`src/rtl/ntt_butterfly_sequencer.sv`:
```
// rtl/ntt_butterfly_sequencer.sv - NTT/INTT butterfly address and control sequencer
// Optional stall cycle counter output enabled by defining STALL_COUNT_EN.
module ntt_butterfly_sequencer #(
   parameter int LOGN  = 8,
   parameter int DRAIN = 4
) (
   input  logic            clk,
   input  logic            rst,
   input  logic            start,
   input  logic            inv,
   output logic            busy,
   output logic            done,
   output logic            op_valid,
   input  logic            op_ready,
   output logic [LOGN-1:0] op_addr_a,
   output logic [LOGN-1:0] op_addr_b,
   output logic [LOGN-1:0] op_tw_addr,
   output logic            op_sub,
   output logic            op_inv,
   output logic [LOGN-1:0] op_wr_addr,
   output logic [LOGN-1:0] op_stage,
   output logic            op_last
`ifdef STALL_COUNT_EN
   ,
   output logic [31:0]     stall_cnt
`endif
);

   localparam int NPTS = 1 << LOGN;
   localparam int DW   = (DRAIN > 0) ? $clog2(DRAIN + 1) : 1;

   typedef enum logic [1:0] {S_IDLE, S_RUN, S_DRAIN, S_FINISH} state_t;

   state_t          state, state_nxt;
   logic [LOGN-1:0] j, len, k, stage;
   logic            par, inv_q, fin_q;
   logic [DW-1:0]   dcnt;

   logic [LOGN-1:0] j_inc;
   logic [LOGN:0]   nxt_base;
   logic            group_end, stage_end, xform_end, drain_done, xfer, accept;

   // Groups are aligned to 2*len, so the len bit of j+1 flags the end of a group.
   assign j_inc      = j + 1'b1;
   assign group_end  = |(j_inc & len);
   assign nxt_base   = {1'b0, j} + {1'b0, len} + (LOGN+1)'(1);
   assign stage_end  = group_end & nxt_base[LOGN];
   assign xform_end  = stage_end & (stage == LOGN'(LOGN - 1));
   assign drain_done = (dcnt == DW'(DRAIN));
   assign xfer       = op_valid & op_ready;
   assign accept     = (state == S_IDLE) & start;

   always_ff @(posedge clk or posedge rst) begin
      if (rst) state <= S_IDLE;
      else     state <= state_nxt;
   end

   always_comb begin
      state_nxt = state;
      busy      = 1'b0;
      done      = 1'b0;
      op_valid  = 1'b0;
      case (state)
         S_IDLE: begin
            if (start) state_nxt = S_RUN;
         end
         S_RUN: begin
            busy     = 1'b1;
            op_valid = 1'b1;
            if (xfer && par && stage_end) state_nxt = S_DRAIN;
         end
         S_DRAIN: begin
            busy = 1'b1;
            if (drain_done) state_nxt = fin_q ? S_FINISH : S_RUN;
         end
         S_FINISH: begin
            busy      = 1'b1;
            done      = 1'b1;
            state_nxt = S_IDLE;
         end
         default: state_nxt = S_IDLE;
      endcase
   end

   always_ff @(posedge clk or posedge rst) begin
      if (rst) begin
         j     <= '0;
         len   <= '0;
         k     <= '0;
         stage <= '0;
         par   <= 1'b0;
         inv_q <= 1'b0;
         fin_q <= 1'b0;
         dcnt  <= '0;
      end else if (accept) begin
         j     <= '0;
         stage <= '0;
         par   <= 1'b0;
         inv_q <= inv;
         fin_q <= 1'b0;
         dcnt  <= '0;
         len   <= inv ? LOGN'(1) : LOGN'(NPTS / 2);
         k     <= inv ? LOGN'(NPTS - 1) : LOGN'(1);
      end else if (state == S_RUN && xfer) begin
         if (!par) begin
            par <= 1'b1;
         end else begin
            par <= 1'b0;
            if (group_end) begin
               // Next group base; wraps to 0 at the end of a stage.
               j <= nxt_base[LOGN-1:0];
               if (!xform_end) k <= inv_q ? k - 1'b1 : k + 1'b1;
            end else begin
               j <= j_inc;
            end
            if (stage_end) begin
               fin_q <= xform_end;
               if (!xform_end) begin
                  stage <= stage + 1'b1;
                  len   <= inv_q ? (len << 1) : (len >> 1);
               end
            end
         end
      end else if (state == S_DRAIN) begin
         dcnt <= drain_done ? '0 : dcnt + 1'b1;
      end
   end

   assign op_addr_a  = j;
   assign op_addr_b  = j + len;
   assign op_tw_addr = k;
   assign op_sub     = par;
   assign op_inv     = inv_q;
   assign op_wr_addr = par ? op_addr_b : op_addr_a;
   assign op_stage   = stage;
   assign op_last    = op_valid & par & xform_end;

`ifdef STALL_COUNT_EN
   always_ff @(posedge clk or posedge rst) begin
      if (rst)                       stall_cnt <= '0;
      else if (accept)               stall_cnt <= '0;
      else if (op_valid && !op_ready) stall_cnt <= stall_cnt + 32'd1;
   end
`endif

endmodule

```
`config.mk`:
```
export PLATFORM = ihp-sg13g2
export DESIGN_NAME = ntt_butterfly_sequencer
export DESIGN_NICKNAME = d
export VERILOG_FILES = /design/src/rtl/ntt_butterfly_sequencer.sv
export SDC_FILE = /design/constraint.sdc
export NUM_CORES = 1
export LEC_CHECK = 0
export BUFFER_PORTS_ARGS = -buffer_cell sg13g2_buf_2
export CORE_ASPECT_RATIO = 1.4
export CORE_MARGIN = 20
export CORE_UTILIZATION = 39
export DETAILED_ROUTE_END_ITERATION = 6
export HOLD_SLACK_MARGIN = 0.1
export RECOVER_POWER = 25
export REMOVE_ABC_BUFFERS = 1
export SLEW_MARGIN = 20
export SYNTH_ARGS = -nofsm -noshare
export SYNTH_HDL_FRONTEND = slang
export SYNTH_SLANG_ARGS = --single-unit
export TNS_END_PERCENT = 50
```
`constraint.sdc`:
```
create_clock -name clk -period 2.62 [get_ports clk]
set_clock_uncertainty 0.1 [all_clocks]
set_input_delay 0.262 -clock clk [delete_from_list [all_inputs] [get_ports clk]]
set_output_delay 0.262 -clock clk [all_outputs]
set_load 0.02 [all_outputs]
```
`ihp-sg13g2_excerpts/config.mk`:
```
# From ihp-sg13g2/config.mk (excerpt)
# A value set with ?= is a default, which the design's own settings replace.
export DONT_USE_CELLS += \
sg13g2_lgcp_1 \
sg13g2_sighold \
sg13g2_slgcp_1 \
sg13g2_dfrbp_2
export MIN_ROUTING_LAYER    ?= Metal2
export MAX_ROUTING_LAYER    ?= Metal5
```
`ihp-sg13g2_excerpts/tech.lef`:
```
# From ihp-sg13g2/lef/sg13g2_tech.lef (excerpt)
LAYER Metal2
  TYPE ROUTING ;
  DIRECTION VERTICAL ;
  PITCH 0.48 ;
  WIDTH 0.20 ;
END Metal2
LAYER Metal3
  TYPE ROUTING ;
  DIRECTION HORIZONTAL ;
  PITCH 0.42 ;
  WIDTH 0.20 ;
END Metal3
LAYER Metal4
  TYPE ROUTING ;
  DIRECTION VERTICAL ;
  PITCH 0.48 ;
  WIDTH 0.20 ;
END Metal4
LAYER Metal5
  TYPE ROUTING ;
  DIRECTION HORIZONTAL ;
  PITCH 0.42 ;
  WIDTH 0.20 ;
END Metal5
# From ihp-sg13g2/lef/sg13g2_stdcell.lef (excerpt)
SITE CoreSite
  CLASS CORE ;
  SIZE 0.48 BY 3.78 ;
END CoreSite
```
`ihp-sg13g2_excerpts/setRC.tcl`:
```
# From ihp-sg13g2/setRC.tcl (excerpt)
# kohm/um and pF/um, for estimates until the routed wires are extracted.
set_layer_rc -layer Metal2 -resistance 2.53519E-03 -capacitance 1.69121E-04
set_layer_rc -layer Metal3 -resistance 1.54329E-03 -capacitance 1.82832E-04
set_layer_rc -layer Metal4 -resistance 6.31424E-04 -capacitance 1.66454E-04
set_layer_rc -layer Metal5 -resistance 6.84051E-04 -capacitance 8.57431E-05
set_wire_rc -signal -resistance 2.07259E-03 -capacitance 1.73072E-04
set_wire_rc -clock -resistance 2.48603E-03 -capacitance 1.44812E-04
```
`ihp-sg13g2_excerpts/cells.lib`:
```
/* An excerpt, not the whole library; the values are those that the flow read. It holds, for a
   selection of cell families, the type with the most total area after synthesis of the first run.
   Some cells of the worst setup path after synthesis of the first run are included. Some of that
   path's arcs have their delay table, in full. Where several tables fit an arc's edges, the slowest
   sets its delay; tables that set no delay on this path are left out. Everything else is left out.
   */
/* ihp-sg13g2/lib/sg13g2_stdcell_typ_1p20V_25C.lib */
library (sg13g2_stdcell_typ_1p20V_25C) {
  delay_model : table_lookup;
  capacitive_load_unit (1,pf);
  leakage_power_unit : "1pW";
  time_unit : "1ns";
  voltage_unit : "1V";
  input_threshold_pct_fall : 50;
  input_threshold_pct_rise : 50;
  nom_temperature : 25;
  nom_voltage : 1.2;
  output_threshold_pct_fall : 50;
  output_threshold_pct_rise : 50;
  slew_lower_threshold_pct_fall : 20;
  slew_lower_threshold_pct_rise : 20;
  slew_upper_threshold_pct_fall : 80;
  slew_upper_threshold_pct_rise : 80;
  operating_conditions (sg13g2_stdcell_typ_1p20V_25C) {
    process : 1;
    temperature : 25;
    voltage : 1.2;
  }
  lu_table_template (TIMING_DELAY_7x7ds1) {
    variable_1 : input_net_transition;
    variable_2 : total_output_net_capacitance;
  }
  cell (sg13g2_buf_8) {
    area : 23.5872;
    pin (X) {
      direction : "output";
      function : "A";
      timing () {
        related_pin : "A";
        timing_sense : positive_unate;
        timing_type : combinational;
        cell_rise (TIMING_DELAY_7x7ds1) {
          index_1 ("0.0186, 0.0966, 0.174, 0.3294, 0.6408, 1.263, 2.5074");
          index_2 ("0.001, 0.1872, 0.312, 0.5184, 0.864, 1.44, 2.4");
          values ( \
            "0.0558704, 0.128711, 0.172578, 0.244419, 0.365035, 0.565099, 0.898737", \
            "0.0936785, 0.167695, 0.211413, 0.283443, 0.403843, 0.604508, 0.938082", \
            "0.118276, 0.194256, 0.23788, 0.309986, 0.430223, 0.630608, 0.964049", \
            "0.153844, 0.234287, 0.277558, 0.348997, 0.468887, 0.668695, 1.00243", \
            "0.202884, 0.292883, 0.335451, 0.406911, 0.526009, 0.725633, 1.05896", \
            "0.269509, 0.377137, 0.419155, 0.489546, 0.608051, 0.806617, 1.13888", \
            "0.359444, 0.487487, 0.536873, 0.606497, 0.725066, 0.923544, 1.25452" \
          );
        }
      }
    }
    pin (A) {
      direction : "input";
      capacitance : 0.00856578;
    }
  }
  cell (sg13g2_dfrbpq_1) {
    area : 48.9888;
    cell_leakage_power : 510.516;
    pin (Q) {
      direction : "output";
      function : "IQ";
    }
    pin (CLK) {
      direction : "input";
      capacitance : 0.00276968;
    }
    pin (D) {
      direction : "input";
      capacitance : 0.00141962;
    }
    pin (RESET_B) {
      direction : "input";
      capacitance : 0.00508666;
    }
    ff (IQ,IQN) {
      clear : "RESET_B'";
      clocked_on : "CLK";
      next_state : "D";
    }
  }
  cell (sg13g2_mux2_1) {
    area : 18.144;
    pin (X) {
      direction : "output";
      function : "(!S*A0)+(S*A1)";
      timing () {
        related_pin : "S";
        timing_sense : negative_unate;
        timing_type : combinational;
        when : "(A0 * !A1)";
        cell_fall (TIMING_DELAY_7x7ds1) {
          index_1 ("0.0186, 0.0966, 0.174, 0.3294, 0.6408, 1.263, 2.5074");
          index_2 ("0.001, 0.0234, 0.039, 0.0648, 0.108, 0.18, 0.3");
          values ( \
            "0.138607, 0.204684, 0.240811, 0.299048, 0.395457, 0.555442, 0.821987", \
            "0.171992, 0.237997, 0.274246, 0.332492, 0.428918, 0.58914, 0.855724", \
            "0.193266, 0.259153, 0.295551, 0.353757, 0.450214, 0.610351, 0.876965", \
            "0.223782, 0.289763, 0.326061, 0.384371, 0.480781, 0.640974, 0.90745", \
            "0.268417, 0.334422, 0.370815, 0.429111, 0.525507, 0.685743, 0.952196", \
            "0.330238, 0.396961, 0.433315, 0.491585, 0.588106, 0.748273, 1.01484", \
            "0.412935, 0.481315, 0.517845, 0.576458, 0.672935, 0.833431, 1.0999" \
          );
        }
      }
    }
    pin (A0) {
      direction : "input";
      capacitance : 0.00278055;
    }
    pin (A1) {
      direction : "input";
      capacitance : 0.00288461;
    }
    pin (S) {
      direction : "input";
      capacitance : 0.00505031;
    }
  }
  cell (sg13g2_nor2_1) {
    area : 7.2576;
    cell_leakage_power : 82.9235;
    pin (Y) {
      direction : "output";
      function : "!(A+B)";
    }
    pin (A) {
      direction : "input";
      capacitance : 0.00304068;
    }
    pin (B) {
      direction : "input";
      capacitance : 0.00291906;
    }
  }
  cell (sg13g2_xnor2_1) {
    area : 14.5152;
    cell_leakage_power : 194.767;
    pin (Y) {
      direction : "output";
      function : "!(A^B)";
    }
    pin (A) {
      direction : "input";
      capacitance : 0.00562179;
    }
    pin (B) {
      direction : "input";
      capacitance : 0.00508831;
    }
  }
}
```
The excerpt's cells in the synthesized netlist of the first run
{"lib_cell": "dfrbpq_1", "count": 40, "total_area_um2": 1959.6}
{"lib_cell": "xnor2_1", "count": 28, "total_area_um2": 406.4}
{"lib_cell": "nor2_1", "count": 42, "total_area_um2": 304.8}
{"lib_cell": "mux2_1", "count": 13, "total_area_um2": 235.9}
{"lib_cell": "buf_8", "count": 5, "total_area_um2": 117.9}
{"lib_cell": "other types (29)", "count": 273, "total_area_um2": 2844.8}
{"lib_cell": "all cells", "count": 401, "total_area_um2": 5869.4}

Cell delays on the worst setup path before layout of the first run
OpenSTA, ideal clock, no wires.
{"block": "synth_launch", "path_type": "register -> register", "launch_clk_at_ns": 0.0000}
{"lib_cell": "dfrbpq_1", "arc": "CLK to Q", "edges": "rise to rise", "in_slew_ns": 0.0000, "output_load_pF": 0.0373, "arc_delay_ns": 0.2511, "t_out_ns": 0.2511}
{"lib_cell": "buf_16", "arc": "A to X", "edges": "rise to rise", "in_slew_ns": 0.1589, "output_load_pF": 0.0344, "arc_delay_ns": 0.1202, "t_out_ns": 0.3713}
{"lib_cell": "and4_1", "arc": "D to X", "edges": "rise to rise", "in_slew_ns": 0.0292, "output_load_pF": 0.0116, "arc_delay_ns": 0.1829, "t_out_ns": 0.5542}
{"lib_cell": "and3_1", "arc": "C to X", "edges": "rise to rise", "in_slew_ns": 0.0718, "output_load_pF": 0.0111, "arc_delay_ns": 0.1568, "t_out_ns": 0.7110}
{"lib_cell": "mux2_1", "arc": "S to X", "edges": "rise to fall", "in_slew_ns": 0.0651, "output_load_pF": 0.0024, "arc_delay_ns": 0.1626, "t_out_ns": 0.8736}
{"lib_cell": "and4_1", "arc": "A to X", "edges": "fall to fall", "in_slew_ns": 0.0351, "output_load_pF": 0.0026, "arc_delay_ns": 0.0751, "t_out_ns": 0.9487}
{"lib_cell": "buf_2", "arc": "A to X", "edges": "fall to fall", "in_slew_ns": 0.0236, "output_load_pF": 0.0173, "arc_delay_ns": 0.0852, "t_out_ns": 1.0340}
{"lib_cell": "a221oi_1", "arc": "A1 to Y", "edges": "fall to rise", "in_slew_ns": 0.0394, "output_load_pF": 0.0088, "arc_delay_ns": 0.1847, "t_out_ns": 1.2186}
{"lib_cell": "and2_2", "arc": "B to X", "edges": "rise to rise", "in_slew_ns": 0.1801, "output_load_pF": 0.0087, "arc_delay_ns": 0.1596, "t_out_ns": 1.3782}
{"lib_cell": "buf_8", "arc": "A to X", "edges": "rise to rise", "in_slew_ns": 0.0405, "output_load_pF": 0.0402, "arc_delay_ns": 0.0819, "t_out_ns": 1.4601}
{"lib_cell": "buf_16", "arc": "A to X", "edges": "rise to rise", "in_slew_ns": 0.0342, "output_load_pF": 0.0301, "arc_delay_ns": 0.0693, "t_out_ns": 1.5294}
{"lib_cell": "nor2_1", "arc": "B to Y", "edges": "rise to fall", "in_slew_ns": 0.0222, "output_load_pF": 0.0028, "arc_delay_ns": 0.0271, "t_out_ns": 1.5566}
{"lib_cell": "a221oi_1", "arc": "C1 to Y", "edges": "fall to rise", "in_slew_ns": 0.0258, "output_load_pF": 0.0014, "arc_delay_ns": 0.0665, "t_out_ns": 1.6231}
{"block": "synth_path_end", "arrival_time_ns": 1.6231, "required_time_ns": 2.3816, "path_slack_ns": 0.7586}

==> summary.txt, run 1 <==
Logic synthesis
  • Seq cells post-synth: 40
  • Synth area leader: dfrbpq_1
  • Cell count after synthesis: roughly 400
  • Sequential area share after synthesis: between 30 and 40%
  • Synth warn: 1
  • Syn_area_per_cell: approximately 15 µm²
  • Largest cells by area after synthesis: dfrbpq_1, xnor2_1, nor2_1, xor2_1, o21ai_1
  • Mapped Area: slightly below 6000 µm²
  • Unique cell type count in the Yosys netlist: 34
  • Predominant post-synthesis flop cell: dfrbpq_1
  • Synth cell count leaders: nor2_1, dfrbpq_1, o21ai_1
  • Synth top area share: roughly 33%
  • Top-count cell post-synth: nor2_1

Critical path
  • Worst r2r src: op_addr_a[3]
  • Flop2flop setup slack: approximately 0.46 ns
  • Worst Setup End Kind: output port
  • Worst Path Required: about 2.3 ns
  • Crit Path Class: flip-flop to output port
  • Arrival time at the worst endpoint: about 1.9 ns
  • Startpoint Class: flip-flop
  • Cell depth of the worst flop-to-flop path: 10
  • Crit-path max FO: 8
  • Reg-to-Reg End: len[3]

STA
  • Hold WS: between 0.15 and 0.2 ns
  • Fin. Hold Viols: 0
  • Max-fanout violation count: 0
  • Rel. slew slack: 83.7%
  • Tcrit/Tclk final: a little over four fifths
  • FMAX: roughly 450 MHz
  • RSZ-0062 raised after global routing: no
  • Worst slew pin tran: roughly 0.41 ns
  • Crit path time final: ~2.2 ns
  • Slew Limit Fails: 0
  • Setup TNS: 0 ns
  • Setup violations, final: 0
  • Setup WS post-layout: slightly below 0.4 ns

Worst hold path
  • Class of the tightest hold or removal check: input pin to flip-flop
  • Worst Hold Path EP: op_tw_addr[7]
  • Hold Path Origin: inv
  • Hold Crit Depth: 3

Layout
  • FILL cells: ~930
  • Fin nets: 468
  • Ant diodes: 0
  • Synth-to-layout area growth: 6.49%
  • Fraction of layout instances using a drive strength above 1: between 10 and 15%

Power and ir drop
  • Leakage: 0.534 µW
  • Switching part of the total: between 30% and 40%
  • Worst vdd ir: 4890 µV
  • Pint: between 2000 and 2500 µW
  • Tot Pwr: between 3000 and 4000 µW
  • PD cells: 536 nW/µm²
  • Sequential share of power: between 30 and 40%
  • Comb pwr share: ~50%
  • Clock power frac: 12.3%
  • P_sw: about 1300 µW

Drt
  • ANT nets after route: 0
  • DRT Pass-1 Iters: 4
  • Wire length on Metal2: 6690 µm
  • Metal3 Wirelength: 4950 µm
  • # DRC: 0
  • Metal4 Routed Length: 260 µm
  • DR vias/cell: roughly 6.4
  • Routed via count: slightly below 3000
  • DRT iter0 DRCs: between 200 and 250
  • Detailed-route wire length per cell: 25.8 µm
  • Final WL: approximately 12000 µm

Run
  • Max-cap violations: 0

Floorplanning
  • Initial core utilization: roughly two fifths
  • Chip width: approximately 140 µm
  • # rows: 37
  • Die Y: 185 µm
  • Num tapcells: 0
  • Die Footprint: around 27000 µm²
  • Core Region: between 10000 and 15000 µm²
  • # IOs: slightly above 50

Clock tree
  • Hold_buf cts: 0
  • Clock Path Buffers: 2
  • Worst skew pair latency: ~0.17 ns
  • Cts bufs inserted: 9
  • Post_cts resized: 0
  • Clock sink count: 40
  • CTS Root Cell: buf_8
  • TritonCTS clock tree: built
  • Post-CTS setup repair buffer count: 0
  • Htree depth: 3
  • Reg clk slew, reported paths: approximately 0.030 ns

Place
  • DPL Wire Length: ~9600 µm
  • Final GP Congestion: around 0.50
  • Setup WS pre-CTS: about 0.5 ns
  • I/O Buffers: 50

Global routing
  • Initial antenna violation count: 0
  • Overflow left after global routing: 0
  • Vias in the first global route: around 3000
  • Gr usage total: approximately 6.3%
  • First-pass GRT wire length: around 19000 µm
  • Largest net degree at the start of global routing: 9

Status
  • Status: completed
sequential cells by signal, summed over array words and instances, names as in the netlist:
signal      flops
op_inv          1
state           2
fin_q           1
op_sub          1
op_stage        8
op_addr_a       8
len             8
op_tw_addr      8
dcnt            3
stage by stage:
step / cells / area [µm²] / util, %
6_report: 461 / 6250 / 43.3
2_1_floorplan: 364 / 5310 / -
5_1_grt: 461 / 6250 / 43.3
4_1_cts: 461 / 6250 / 43.3
3_5_place_dp: 452 / 6040 / 41.8
3_3_place_gp: 452 / 6040 / 41.8
how the worst max path moves through the flow:
stage,end,from,slack [ns],cells after the start
after CTS,op_last,op_addr_a[3],0.38,9
after global routing,op_last,op_addr_a[3],0.24,9
after detailed placement,len[3],op_addr_a[3],0.51,10
after global placement,len[4],op_addr_a[3],0.60,10
after floorplan,len[0],op_addr_a[0],0.70,8
final,op_last,op_addr_a[3],0.39,9
worst max-delay path, cell delays in order (launching register included):
cell and delay, ns:
dfrbpq_1 0.22, buf_1 0.17, and4_1 0.24, nand4_1 0.18, xnor2_1 0.11, nand2_1 0.16
nand2_2 0.10, buf_1 0.19, and4_1 0.20, buf_2 0.11
placed cells by master (no fill, tap or decap), types with 5 or more instances in the layout:
cell and n:
nand2b_1 6, inv_1 15, nor3_1 15, a22oi_1 6
buf_8 9, and3_1 5, o21ai_1 31, xor2_1 20
nor2_1 42, buf_1 38, mux2_1 13, nand2_1 29
nand4_1 6, buf_2 50, nand3_1 21, a21oi_1 26
nor2b_1 7, a21o_1 11, a221oi_1 14, dfrbpq_1 40
xnor2_1 28, and2_1 12
layout make-up:
cell class,instances,area [µm²],share of cell area [%]
multi-input combinational,309,3270,52.3
clock buffer,9,212,3.40
inverter,15,81.6,1.31
sequential,40,1960,31.3
timing repair buffer,88,729,11.7
metal layers:
layer	vias to the layer above	part of all wire (%)	track usage, %
Metal2	1386	56	16.9
Metal5	-	0	0
Metal4	0	2.2	0
Metal1	1531	-	-
Metal3	54	42	9.24
kinds of logic (layout without fill, tap and decap cells):
group / Yosys count / in the layout / synth area share, %
simple gates: 158 / 158 / 23.5
compound gates: 90 / 90 / 16.3
buf+inv: 52 / 112 / 10.9
xor+xnor: 48 / 48 / 11.9
flops: 40 / 40 / 33.4
mux: 13 / 13 / 4.02
power groups by stage:
| stage | clock (µW) | sequential, µW | combinational, µW |
|---|---|---|---|
| 2_1_floorplan | 0 | 1360 | 994 |
| 3_3_place_gp | 0 | 1250 | 1680 |
| 3_5_place_dp | 0 | 1260 | 1700 |
| 4_1_cts | 417 | 1250 | 1710 |
| 5_1_grt | 441 | 1280 | 1860 |
| 6_report | 411 | 1250 | 1690 |
No activity file was read; power rests on OpenSTA's default activity.
==> inputs of run 2 (changes only) <==
Clock period 2.62 ns to 2.1 ns, I/O delays scaled along.
==> summary.txt, run 2 (synthesis gave the netlist of run 1 again) <==
Floorplanning
  • Initial core utilization: 40.7% (unchanged)
  • Die Footprint: 26600 µm² (unchanged)
  • Die Y: 185 µm (unchanged)
  • Core Region: 14400 µm² (unchanged)
  • Num tapcells: 0 (unchanged)
  • # IOs: 51 (unchanged)
  • # rows: 37 (unchanged)
  • Chip width: 144 µm (unchanged)

Worst hold path
  • Class of the tightest hold or removal check: input pin to flip-flop
  • Worst Hold Path EP: op_tw_addr[7]
  • Hold Path Origin: inv
  • Hold Crit Depth: 3 (unchanged)

Clock tree
  • Worst skew pair latency: 0.17 ns (about the same)
  • Htree depth: 3 (unchanged)
  • Clock Path Buffers: 2 (unchanged)
  • TritonCTS clock tree: built
  • Hold_buf cts: 0 (unchanged)
  • Reg clk slew, reported paths: 0.03 ns (about the same)
  • Clock sink count: 40 (unchanged)
  • CTS Root Cell: buf_8
  • Cts bufs inserted: 9 (unchanged)

STA
  • Fin. Hold Viols: 0 (unchanged)
  • Crit path time final: 1.94 ns
  • Rel. slew slack: 88.5% (+4.8 points)
  • FMAX: 516 MHz
  • Max-fanout violation count: 0 (unchanged)
  • Setup WS post-layout: 0.162 ns (-0.233 ns)
  • RSZ-0062 raised after global routing: no
  • Slew Limit Fails: 0 (unchanged)
  • Setup violations, final: 0 (unchanged)
  • Worst slew pin tran: 0.288 ns (-0.120 ns)
  • Setup TNS: 0 ns (unchanged)
  • Hold WS: 0.128 ns (-0.0561 ns)
  • Tcrit/Tclk final: around 90%

Critical path
  • Worst r2r src: op_addr_a[1]
  • Reg-to-Reg End: len[4]
  • Startpoint Class: flip-flop
  • Cell depth of the worst flop-to-flop path: 11 (+1)
  • Flop2flop setup slack: 0.19 ns (-0.27 ns)
  • Arrival time at the worst endpoint: 1.63 ns (-0.23 ns)
  • Crit-path max FO: 7 (-1)
  • Crit Path Class: flip-flop to output port
  • Worst Path Required: 1.79 ns (-0.47 ns)
  • Worst Setup End Kind: output port

Layout
  • Synth-to-layout area growth: 9.21%
  • Most frequent cells in the layout: buf_2, buf_1, nor2_1
  • Ant diodes: 0 (unchanged)
  • Fin nets: 487 (+4.1%)
  • Most common library cell in the layout ignoring fill and taps: buf_2
  • Fraction of layout instances using a drive strength above 1: 15.6% (+1.1 points)

Drt
  • Final WL: 12300 µm (+3.3%)
  • DR vias/cell: 6.24 (-3.1%)
  • Metal3 Wirelength: 5000 µm (+1.0%)
  • DRT iter0 DRCs: 150 (-35%)
  • Wire length on Metal2: 7030 µm (+5.1%)
  • ANT nets after route: 0 (unchanged)
  • DRT Pass-1 Iters: 4 (unchanged)
  • Routed via count: 2997 (+0.88%)
  • Top Layer Used: Metal4
  • Metal4 Routed Length: 265 µm (+1.9%)
  • Detailed-route wire length per cell: 25.6 µm (-0.76%)
  • # DRC: 0 (unchanged)

Power and ir drop
  • PD cells: 666 nW/µm² (+24%)
  • Leakage: 0.527 µW (-1.3%)
  • Worst vdd ir: 6200 µV (+27%)

Place
  • Final GP Congestion: 0.500 (-0.48%)
  • DPL Wire Length: 9870 µm (+3.0%)
  • Setup WS pre-CTS: 0.134 ns (-0.374 ns)
  • I/O Buffers: 50 (unchanged)

Run
  • Max-cap violations: 0 (unchanged)

Global routing
  • Largest net degree at the start of global routing: 9 (unchanged)
  • Vias in the first global route: 2888 (-2.6%)
  • Overflow left after global routing: 0 (unchanged)
  • First-pass GRT wire length: 18800 µm (-0.91%)
  • Gr usage total: 6.32% (-0.027 points)
  • Initial antenna violation count: 0 (unchanged)

Status
  • Status: completed
-- run 2: worst max path at each step --
stage                          endpoint  depth (start not counted)         start  slack (ns)
final                           op_last                          9  op_addr_a[1]        0.16
after global routing      op_wr_addr[7]                         10  op_addr_a[1]       0.002
after CTS                       op_last                          9  op_addr_a[1]        0.03
after detailed placement   op_addr_a[5]                         11  op_addr_a[1]        0.13
after global placement     op_addr_a[5]                         11  op_addr_a[1]        0.14
after floorplan                  len[0]                          8  op_addr_a[0]        0.18
-- run 2: repair_timing --
action                     CTS  global route
setup buffers                0            12
setup endpoints to repair    0            22
gates resized for setup      0             9
-- run 2: metal layers --
metal,up-vias,global-route usage (%)
Metal5,-,0
Metal4,0,0
Metal3,53,9.41
Metal2,1380,16.6
Metal1,1564,-
-- run 2: final cells by class --
class	instances	area [µm²]
Clock buffer	9	212
Fill cell	918	8020
Inverter	15	81.6
Multi-Input combinational cell	309	3280
Sequential cell	40	1960
Timing Repair Buffer	107	875
-- run 2: worst max-delay path: stages (launching register included) --
cell	delay, ns
dfrbpq_1	0.22
buf_2	0.14
buf_2	0.12
nand2b_1	0.08
o21ai_1	0.05
a221oi_1	0.19
and4_2	0.28
nand2_2	0.12
and4_1	0.13
buf_2	0.10
-- run 2: stage by stage --
step / power, µW / cell area (µm²) / utilization, % / cells
6_report: 4270 / 6410 / 44.4 / 480
5_1_grt: 4540 / 6410 / 44.4 / 480
4_1_cts: 4230 / 6300 / 43.7 / 468
3_5_place_dp: 3710 / 6090 / 42.2 / 459
3_3_place_gp: 3690 / 6090 / 42.2 / 459
2_1_floorplan: 2930 / 5310 / - / 364
-- run 2: where the power goes --
group,internal (µW),switching [µW],total [µW]
Clock,314,200,515
Combinational,932,1270,2200
Sequential,1350,198,1550
==> inputs of run 3 (changes only) <==
Settings changed: CELL_PAD_IN_SITES_DETAIL_PLACEMENT from default to 0, CELL_PAD_IN_SITES_GLOBAL_PLACEMENT from default to 1, PLACE_DENSITY_LB_ADDON from default to 0.1.
==> summary.txt, run 3 (synthesis gave the netlist of run 1 again) <==
Floorplanning
  • Initial core utilization: 40.7% (unchanged)
  • Die Footprint: 26600 µm² (unchanged)
  • Num tapcells: 0 (unchanged)
  • Core Region: 14400 µm² (unchanged)
  • # rows: 37 (unchanged)
  • Chip width: 144 µm (unchanged)
  • # IOs: 51 (unchanged)
  • Die Y: 185 µm (unchanged)

Drt
  • Metal4 Routed Length: 305 µm (+15%)
  • Metal3 Wirelength: 5340 µm (+6.7%)
  • Routed via count: 3049 (+1.7%)
  • Wire length on Metal2: 7300 µm (+3.7%)
  • DR vias/cell: 6.31 (+1.1%)
  • Final WL: 12900 µm (+5.2%)
  • # DRC: 0 (unchanged)
  • Detailed-route wire length per cell: 26.8 µm (+4.5%)
  • DRT iter0 DRCs: 109 (-27%)
  • ANT nets after route: 0 (unchanged)
  • DRT Pass-1 Iters: 4 (unchanged)

Layout
  • Ant diodes: 0 (unchanged)
  • Fraction of layout instances using a drive strength above 1: 13.7% (-2.0 points)
  • FILL cells: 931 (+1.4%)
  • Most frequent cells in the layout: buf_1, buf_2, nor2_1
  • Fin nets: 490 (+0.62%)
  • Most common library cell in the layout ignoring fill and taps: buf_1
  • Synth-to-layout area growth: 9.61%

Critical path
  • Cell repeated most along the worst path: buf_2
  • Cell depth of the worst flop-to-flop path: 9 (-2)
  • Worst Path Required: 1.79 ns (about the same)
  • Crit Path Class: flip-flop to output port
  • Cell Chain, Critical Path: buf_1 > nand4_1 > xnor2_1 > a22oi_1 > and4_2 > nand2_2 > buf_2 > and4_1 > buf_2
  • Crit-path max FO: 8 (+1)
  • Cell with the largest stage delay on the worst path: and4_2
  • CP Depth: 9 (unchanged)
  • Arrival time at the worst endpoint: 1.67 ns (+0.04 ns)
  • Worst Setup End Kind: output port
  • Crit path largest cell delay: 0.24 ns (-0.04 ns)
  • Startpoint Class: flip-flop
  • Worst path top cell family by delay: simple AND/OR/NAND/NOR gates
  • Buf/Inv on CP: 3 (unchanged)

STA
  • Worst slew pin tran: 0.302 ns (+0.0134 ns)
  • RSZ-0062 raised after global routing: no
  • Fin. Hold Viols: 0 (unchanged)
  • Setup violations, final: 0 (unchanged)
  • Slew Limit Fails: 0 (unchanged)
  • Tcrit/Tclk final: 94.2% (+1.9 points)
  • Crit path time final: 1.98 ns (+0.0399 ns)
  • FMAX: 506 MHz (-2.0%)
  • Setup TNS: 0 ns (unchanged)
  • Rel. slew slack: 88.0% (-0.53 points)
  • Hold WS: 0.183 ns (+0.0558 ns)
  • Max-fanout violation count: 0 (unchanged)

Clock tree
  • CTS Root Cell: buf_8
  • Hold_buf cts: 0 (unchanged)
  • Clock Path Buffers: 2 (unchanged)
  • Htree depth: 3 (unchanged)
  • Clock sink count: 40 (unchanged)
  • Worst skew pair latency: 0.17 ns (about the same)
  • Cts bufs inserted: 9 (unchanged)
  • TritonCTS clock tree: built
  • Reg clk slew, reported paths: 0.03 ns (about the same)

Power and ir drop
  • PD cells: 670 nW/µm² (+0.61%)
  • Leakage: 0.522 µW (-0.92%)
  • Worst vdd ir: 6430 µV (+3.7%)

Global routing
  • Gr usage total: 6.84% (+0.52 points)
  • Initial antenna violation count: 0 (unchanged)
  • Vias in the first global route: 3104 (+7.5%)
  • Largest net degree at the start of global routing: 9 (unchanged)
  • First-pass GRT wire length: 20300 µm (+7.7%)
  • Overflow left after global routing: 0 (unchanged)

Place
  • Final GP Congestion: 0.496 (-0.78%)
  • I/O Buffers: 50 (unchanged)
  • DPL Wire Length: 10400 µm (+5.5%)

Status
  • Status: completed

Worst hold path
  • Hold Crit Depth: 4 (+1)
  • Class of the tightest hold or removal check: input pin to flip-flop

Run
  • Max-cap violations: 0 (unchanged)
## run 3: what timing repair did
action,4_1_cts,5_1_grt
gates cloned,0,0
setup buffers,1,9
gates resized for setup,1,7
setup endpoints to repair,2,4
pin swaps,1,8
hold endpoints to repair,0,0
## run 3: power breakdown
group	internal [µW]	total, µW	switching, µW
Combinational	950	2220	1270
Clock	314	513	199
Sequential	1350	1570	219
## run 3: final cells by class
| cell class | instances | area (µm²) | share of cell area, % |
|---|---|---|---|
| inverters | 15 | 81.6 | 1.27 |
| multi-input cells | 309 | 3280 | 50.9 |
| repair buffers | 110 | 900 | 14.0 |
| clock buffers | 9 | 212 | 3.30 |
| flip-flops and latches | 40 | 1960 | 30.5 |
## run 3: worst paths after layout
kind | from | to | slack (ns)
setup / recovery | op_addr_a[0] | op_last | 0.12
hold / removal | op_ready | op_sub | 0.18
setup reg to reg | op_addr_a[2] | len[4] | 0.21
hold reg to reg | fin_q | fin_q | 0.21
max in group asynchronous | rst | len[2] | 1.03
min in group asynchronous | rst | dcnt[1] | 0.32
## run 3: worst min-delay path, cell delays in order
cell     delay [ns]
buf_2          0.06
nand2_1        0.04
xor2_1         0.07
nor2_1         0.03
## run 3: metrics by stage
stage | total power (µW) | utilization [%] | std cells | worst slack, ns | cell area (µm²)
final | 4310 | 44.6 | 483 | 0.122 | 6430
after global routing | 4630 | 44.6 | 483 | 0.00908 | 6430
after CTS | 4300 | 44.1 | 474 | 0.0233 | 6370
after detailed placement | 3770 | 42.6 | 464 | 0.165 | 6150
after global placement | 3750 | 42.6 | 464 | 0.175 | 6150
after floorplan | 2930 | - | 364 | 0.184 | 5310
## run 3: per-layer routing
layer | global-route usage (%) | vias to the layer above | share of wire [%]
Metal5 | 0 | - | 0
Metal4 | 0 | 0 | 2.4
Metal3 | 9.86 | 47 | 41
Metal2 | 18.4 | 1431 | 56
Metal1 | - | 1571 | -
